--- src/rtl/ir_line_sensor_if.sv ---
// Signal bundle between the IR line sensor and its neighbours.
// The ADC side drives the channel values, and the motion side reads the decoded line state.
interface ir_line_sensor_if;
  logic [11:0] ir1;
  logic [11:0] ir2;
  logic [11:0] ir3;
  logic [2:0]  sensor_on;
  logic [2:0]  line_pos;
  logic        lost;
  logic        pos_valid;

  modport master (
    output ir1, ir2, ir3,
    input  sensor_on, line_pos, lost, pos_valid
  );

  modport slave (
    input  ir1, ir2, ir3,
    output sensor_on, line_pos, lost, pos_valid
  );
endinterface

--- src/rtl/ir_line_sensor.sv ---
// Three-channel IR line sensor: tick sampling, block average, hysteresis and debounce,
// followed by line-position encoding with a one-cycle update strobe.
module ir_line_sensor #(
  parameter int unsigned CLK_DIV  = 50000,
  parameter int unsigned AVG_LOG2 = 2,
  parameter logic [11:0] TH_HI    = 12'd2300,
  parameter logic [11:0] TH_LO    = 12'd1800,
  parameter int unsigned DEBOUNCE = 3
) (
  input  logic clk_50,
  input  logic rst,
  ir_line_sensor_if.slave bus
);

  localparam int unsigned TICK_W = (CLK_DIV > 1) ? $clog2(CLK_DIV) : 1;
  localparam int unsigned ACC_W  = 12 + AVG_LOG2;
  localparam int unsigned SCNT_W = AVG_LOG2 + 1;
  localparam int unsigned NSAMP  = 1 << AVG_LOG2;
  localparam int unsigned DEB_W  = $clog2(DEBOUNCE + 1);

  logic [TICK_W-1:0] tick_cnt_r;
  logic              tick_s;
  logic              s1_v_r;
  logic              blk_done_r;
  logic [11:0]       sample_r   [3];
  logic [ACC_W-1:0]  acc_r      [3];
  logic [SCNT_W-1:0] scnt_r;
  logic [2:0]        raw_on_r;
  logic [DEB_W-1:0]  deb_r      [3];
  logic [2:0]        sensor_on_r;
  logic [2:0]        line_pos_r;
  logic              lost_r;
  logic              pos_valid_r;

  logic [11:0]       avg_s      [3];
  logic [2:0]        raw_nxt_s;
  logic [2:0]        on_nxt_s;
  logic [DEB_W-1:0]  deb_nxt_s  [3];

  function automatic logic [2:0] enc_pos(input logic [2:0] on);
    logic [2:0] pos;
    case (on)
      3'b010:  pos = 3'b000;
      3'b011:  pos = 3'b001;
      3'b001:  pos = 3'b010;
      3'b110:  pos = 3'b101;
      3'b100:  pos = 3'b110;
      3'b111:  pos = 3'b011;
      3'b101:  pos = 3'b100;
      3'b000:  pos = 3'b111;
      default: pos = 3'b111;
    endcase
    return pos;
  endfunction

  assign tick_s = (tick_cnt_r == TICK_W'(CLK_DIV - 1));

  // Block average, hysteresis and debounce decision for the block just completed
  always_comb begin
    raw_nxt_s = raw_on_r;
    on_nxt_s  = sensor_on_r;
    for (int i = 0; i < 3; i++) begin
      avg_s[i]     = acc_r[i][AVG_LOG2 +: 12];
      deb_nxt_s[i] = deb_r[i];
      if (avg_s[i] > TH_HI) begin
        raw_nxt_s[i] = 1'b1;
      end else if (avg_s[i] < TH_LO) begin
        raw_nxt_s[i] = 1'b0;
      end else begin
        raw_nxt_s[i] = raw_on_r[i];
      end
      if (raw_nxt_s[i] != sensor_on_r[i]) begin
        if (deb_r[i] == DEB_W'(DEBOUNCE - 1)) begin
          on_nxt_s[i]  = ~sensor_on_r[i];
          deb_nxt_s[i] = {DEB_W{1'b0}};
        end else begin
          on_nxt_s[i]  = sensor_on_r[i];
          deb_nxt_s[i] = deb_r[i] + DEB_W'(1);
        end
      end else begin
        on_nxt_s[i]  = sensor_on_r[i];
        deb_nxt_s[i] = {DEB_W{1'b0}};
      end
    end
  end

  // Tick counter, sample capture, accumulation and registered outputs
  always_ff @(posedge clk_50 or posedge rst) begin
    if (rst) begin
      tick_cnt_r  <= {TICK_W{1'b0}};
      s1_v_r      <= 1'b0;
      blk_done_r  <= 1'b0;
      scnt_r      <= {SCNT_W{1'b0}};
      raw_on_r    <= 3'b000;
      sensor_on_r <= 3'b000;
      line_pos_r  <= 3'b111;
      lost_r      <= 1'b1;
      pos_valid_r <= 1'b0;
      for (int i = 0; i < 3; i++) begin
        sample_r[i] <= 12'd0;
        acc_r[i]    <= {ACC_W{1'b0}};
        deb_r[i]    <= {DEB_W{1'b0}};
      end
    end else begin
      tick_cnt_r  <= tick_s ? {TICK_W{1'b0}} : tick_cnt_r + TICK_W'(1);
      s1_v_r      <= tick_s;
      blk_done_r  <= 1'b0;
      pos_valid_r <= blk_done_r;
      if (tick_s) begin
        sample_r[0] <= bus.ir1;
        sample_r[1] <= bus.ir2;
        sample_r[2] <= bus.ir3;
      end
      // The sample period is at least four cycles, so clearing and accumulating never coincide
      if (blk_done_r) begin
        scnt_r <= {SCNT_W{1'b0}};
        for (int i = 0; i < 3; i++) begin
          acc_r[i] <= {ACC_W{1'b0}};
        end
      end else if (s1_v_r) begin
        scnt_r     <= scnt_r + SCNT_W'(1);
        blk_done_r <= (scnt_r == SCNT_W'(NSAMP - 1));
        for (int i = 0; i < 3; i++) begin
          acc_r[i] <= acc_r[i] + ACC_W'(sample_r[i]);
        end
      end
      if (blk_done_r) begin
        raw_on_r    <= raw_nxt_s;
        sensor_on_r <= on_nxt_s;
        line_pos_r  <= enc_pos(on_nxt_s);
        lost_r      <= (on_nxt_s == 3'b000);
        for (int i = 0; i < 3; i++) begin
          deb_r[i] <= deb_nxt_s[i];
        end
      end
    end
  end

  assign bus.sensor_on = sensor_on_r;
  assign bus.line_pos  = line_pos_r;
  assign bus.lost      = lost_r;
  assign bus.pos_valid = pos_valid_r;

endmodule

--- src/flat_wrapper.sv ---
// flat-port wrapper written by rule: the top's interface ports become plain ports
module ir_line_sensor_flat 
#(
  parameter int unsigned CLK_DIV  = 50000,
  parameter int unsigned AVG_LOG2 = 2,
  parameter logic [11:0] TH_HI    = 12'd2300,
  parameter logic [11:0] TH_LO    = 12'd1800,
  parameter int unsigned DEBOUNCE = 3
)
  (clk_50, rst, bus_ir1, bus_ir2, bus_ir3, bus_sensor_on, bus_line_pos, bus_lost, bus_pos_valid);
  ir_line_sensor_if bus_i ();
  input  logic clk_50;
  input  logic rst;
  input wire logic [$bits(bus_i.ir1)-1:0] bus_ir1;
  input wire logic [$bits(bus_i.ir2)-1:0] bus_ir2;
  input wire logic [$bits(bus_i.ir3)-1:0] bus_ir3;
  output wire logic [$bits(bus_i.sensor_on)-1:0] bus_sensor_on;
  output wire logic [$bits(bus_i.line_pos)-1:0] bus_line_pos;
  output wire logic [$bits(bus_i.lost)-1:0] bus_lost;
  output wire logic [$bits(bus_i.pos_valid)-1:0] bus_pos_valid;
  assign bus_i.ir1 = bus_ir1;
  assign bus_i.ir2 = bus_ir2;
  assign bus_i.ir3 = bus_ir3;
  assign bus_sensor_on = bus_i.sensor_on;
  assign bus_line_pos = bus_i.line_pos;
  assign bus_lost = bus_i.lost;
  assign bus_pos_valid = bus_i.pos_valid;
  ir_line_sensor #(.CLK_DIV(CLK_DIV), .AVG_LOG2(AVG_LOG2), .TH_HI(TH_HI), .TH_LO(TH_LO), .DEBOUNCE(DEBOUNCE)) u_core (.clk_50(clk_50), .rst(rst), .bus(bus_i));
endmodule
--- config.mk ---
export PLATFORM = asap7
export DESIGN_NAME = ir_line_sensor_flat
export DESIGN_NICKNAME = d
export VERILOG_FILES = /design/src/rtl/ir_line_sensor_if.sv /design/src/rtl/ir_line_sensor.sv /design/src/flat_wrapper.sv
export SDC_FILE = /design/constraint.sdc
export NUM_CORES = 1
export LEC_CHECK = 0
export ABC_AREA = 1
export BUFFER_PORTS_ARGS = -buffer_cell BUFx2_ASAP7_75t_R
export CORE_UTILIZATION = 60
export CORNER = TC
export DETAILED_ROUTE_END_ITERATION = 8
export GPL_ROUTABILITY_DRIVEN = 0
export PLACE_DENSITY = 0.8
export SKIP_LAST_GASP = 1
export SLEW_MARGIN = 20
export SYNTH_ARGS = -nofsm -noshare
export SYNTH_HDL_FRONTEND = slang
export SYNTH_SLANG_ARGS = --single-unit
--- constraint.sdc ---
# times in ps, capacitances in fF
create_clock -name clk_50 -period 630 [get_ports clk_50]
set_input_delay 31.5 -clock clk_50 [delete_from_list [all_inputs] [get_ports clk_50]]
set_output_delay 31.5 -clock clk_50 [all_outputs]
set_load 1 [all_outputs]
==> out/metrics.yaml <==
power_density_nw_per_um2: 2790
drc: 0
fin_setup_tns_ps: 0
vias_per_cell: 6.54
syn_inst: 914
ys_ff_latch: 116
postSynthAreaPerCell_sq_um: 0.132
fmax_mhz: 2680
synth_warnings: 1
htreeDepth: 4
coreArea_sq_um: 199
grt_pass1_vias: 7880
p_leak_nw: 114
vdd_drop_max_mv: 1.57
cts_tree: "built"
num_rows: 52
timing.critical_path.depth: 8
r2r_slack_ps: 257
crit_path_start_kind: "flip-flop"
fillers: 1080
r2r_cells: 8
cts_resized: 0
cts_buffers: 17
postRouteAntennaNets: 0
rsz0062_at_grt: "false"
cts-root-buf: "BUFx4"
slew_headroom_pct: 35.5
status: "completed"
crit_top_cell: "NOR2x2"
drv_cap: 0
dpl_cell_area_sq_um: 129
fin_util_pct: 70.6
grt_max_degree: 90
worstPathCellList: "NOR2x2 > NAND2x2 > NOR2x2 > AND4x2 > BUFx3 > NOR2x1 > AO21x1 > BUFx2"
synth_async_sr_flop_share_pct: 100
critical_path_buf_inv_count: 2
ys_types: 35
dieHeight_microns: 16.2
finalMaxSlewViolations: 0
die_area_sq_um: 262
critPathTopFamily: "simple AND/OR/NAND/NOR gates"
worst-setup-path-type: "flip-flop to flip-flop"
setup_violations: 0
syn_to_final_growth_pct: 16.1
clock_latency_ps: 85
clock_sinks: 116
hold_viol_final: 0
vias: 8248
r2r_end: "u_core.sample_r[13]"
dp_hpwl_mm: 1.54
wl_per_cell_microns: 1.68
fin_crit_ps: 373
fin_hold_ws_ps: 2.36
seq_area_frac_synth_pct: 36.4
critPathCaptureType: "flip-flop"
crit_path_end: "u_core.sample_r[13]"
fp.dieW_microns: 16.2
hold_class: "primary input to flip-flop"
nets: 1185
grt_util_all_layers_pct: 10.4
diodes: 0
r2r-start: "u_core.tick_cnt_r[0]"
max_stage_delay_ps: 98
post-route-period-util_pct: 59.2
grt_overflow: 0
startpoint: "u_core.tick_cnt_r[0]"
drive_gt1_share_pct: 26.8
ys.flop_type: "DFFASRHQNx1"
skew_ps: 6.79
drt_iter0_drc: 144
syn_area_sq_um: 121
grt_pass1_wl_mm: 3.64
worstPathArrival_ps: 450
start_util_pct: 60.8
final_cell_area_sq_um: 140
worst-path-max-fanout: 25
critPathRequiredTime_ps: 707
clkSlewWorstSetupHoldPaths_ps: 15
slowest_stage: "AND4x2"
io_pins: 46
wl_mm: 2.12
clock_path_buffers: 2
portBuffers: 45
drtPass1Iterations: 4
tightest_slew_ps: 206
==> metal layers <==
layer	share of wire, %	vias up	routed length [microns]	GRT usage [%]
M1	-	3257	-	-
M2	38	4556	798	24.2
M3	52	389	1110	22.0
M4	8.1	46	172	2.09
M5	1.9	0	41	2.11
M6	0	0	0	0
M7	0	-	0	0
==> through the flow <==
| step | instances | setup slack (ps) | total power, mW |
|---|---|---|---|
| finish | 1261 | 257 | 0.391 |
| global route | 1261 | 242 | 0.401 |
| CTS | 1257 | 260 | 0.391 |
| detailed placement | 1143 | 275 | 0.135 |
| global placement | 1143 | 283 | 0.135 |
| floorplan | 1029 | 151 | 0.130 |
==> placed cells by master (no fill, tap or decap), types with 2 or more instances in the layout <==
master	netlist	routed
AND2x2	48	48
AND3x1	12	12
AND4x1	4	4
AO21x1	51	51
AO21x2	8	8
AO32x1	7	7
AOI211x1	3	3
AOI21x1	58	58
BUFx10	0	20
BUFx2	18	132
BUFx3	14	3
DFFASRHQNx1	116	116
FAx1	3	3
INVx1	109	108
INVx3	0	3
INVx4	0	5
INVx5	0	2
NAND2x1	89	89
NAND2x2	2	2
NAND3x1	8	8
NOR2x1	160	160
NOR2x2	6	6
OA21x2	14	14
OAI21x1	83	83
OAI22x1	14	14
OR2x2	6	6
OR3x1	12	12
TIEHIx1	1	116
XNOR2x2	16	16
XOR2x2	39	39
==> how the worst min path moves through the flow <==
stage	from	endpoint	slack (ps)	cells after the start
global placement	rst	u_core.tick_cnt_r[0]	54	2
finish	bus_ir1[4]	u_core.sample_r[28]	2	4
global route	bus_ir1[2]	u_core.sample_r[26]	0.07	4
floorplan	bus_ir3[0]	u_core.sample_r[0]	39	1
CTS	bus_ir1[6]	u_core.sample_r[30]	0.3	4
detailed placement	rst	u_core.sample_r[2]	55	2
==> area by class of cell <==
cell class	count	area (sq um)	share of cell area (%)
multi-input combinational	648	68.1	48.6
sequential	116	44.0	31.4
timing repair buffer	135	9.96	7.10
tie	116	5.07	3.62
inverter	110	4.86	3.46
clock buffer	23	4.43	3.16
tap	104	3.03	2.16
clock inverter	9	0.787	0.562
==> worst reg2reg max path, delay by kind of cell (launching register included) <==
| family | cells | stage delay, ps |
|---|---|---|
| AND/OR/NAND/NOR | 5 | 180 |
| buffers and inverters | 2 | 87 |
| flip-flops | 1 | 75 |
| AO/OA/AOI/OAI | 1 | 24 |
==> cell usage after synthesis, types with 12 or more instances <==
library cell | instances | area, sq um
NOR2x1 | 160 | 14.0
DFFASRHQNx1 | 116 | 44.0
INVx1 | 109 | 4.77
NAND2x1 | 89 | 7.79
OAI21x1 | 83 | 9.68
AOI21x1 | 58 | 6.77
AO21x1 | 51 | 4.46
AND2x2 | 48 | 4.20
XOR2x2 | 39 | 6.25
BUFx2 | 18 | 1.31
XNOR2x2 | 16 | 2.57
BUFx3 | 14 | 1.22
OA21x2 | 14 | 1.43
OAI22x1 | 14 | 2.04
AND3x1 | 12 | 1.05
OR3x1 | 12 | 1.05
==> cell families (layout without fill, tap and decap cells) <==
group	Yosys count	count (layout)	share of synthesized area, %
compound gates	239	239	22.1
xor+xnor	55	55	7.30
fa+ha+maj	3	3	0.507
buf+inv	149	277	7.18
flops	116	116	36.4
other cells	1	116	0.0362
simple gates	351	351	26.5
==> sequential cells by signal (all words and copies together) (netlist names) <==
signal,count
u_core.bus.sensor_on,3
u_core.scnt_r,3
u_core.raw_on_r,3
u_core.bus.pos_valid,1
u_core.deb_r,6
u_core.s1_v_r,1
u_core.sample_r,36
u_core.blk_done_r,1
u_core.bus.line_pos,3
u_core.acc_r,42
u_core.bus.lost,1
u_core.tick_cnt_r,16
==> power breakdown <==
group	switching (mW)	internal, mW	total [mW]	leakage (nW)
clock	0.0990	0.151	0.250	7.49
combinational	0.0125	0.00954	0.0221	89.7
sequential	0	0.119	0.119	16.4
==> repair_timing <==
item                                   4_1_cts  5_1_grt
setup endpoints to repair                    0        0
endpoints found under the hold margin       63        4
hold buffers                                82        4
setup buffers                                0        0
Note: power is estimated with default switching activity, not from simulation.
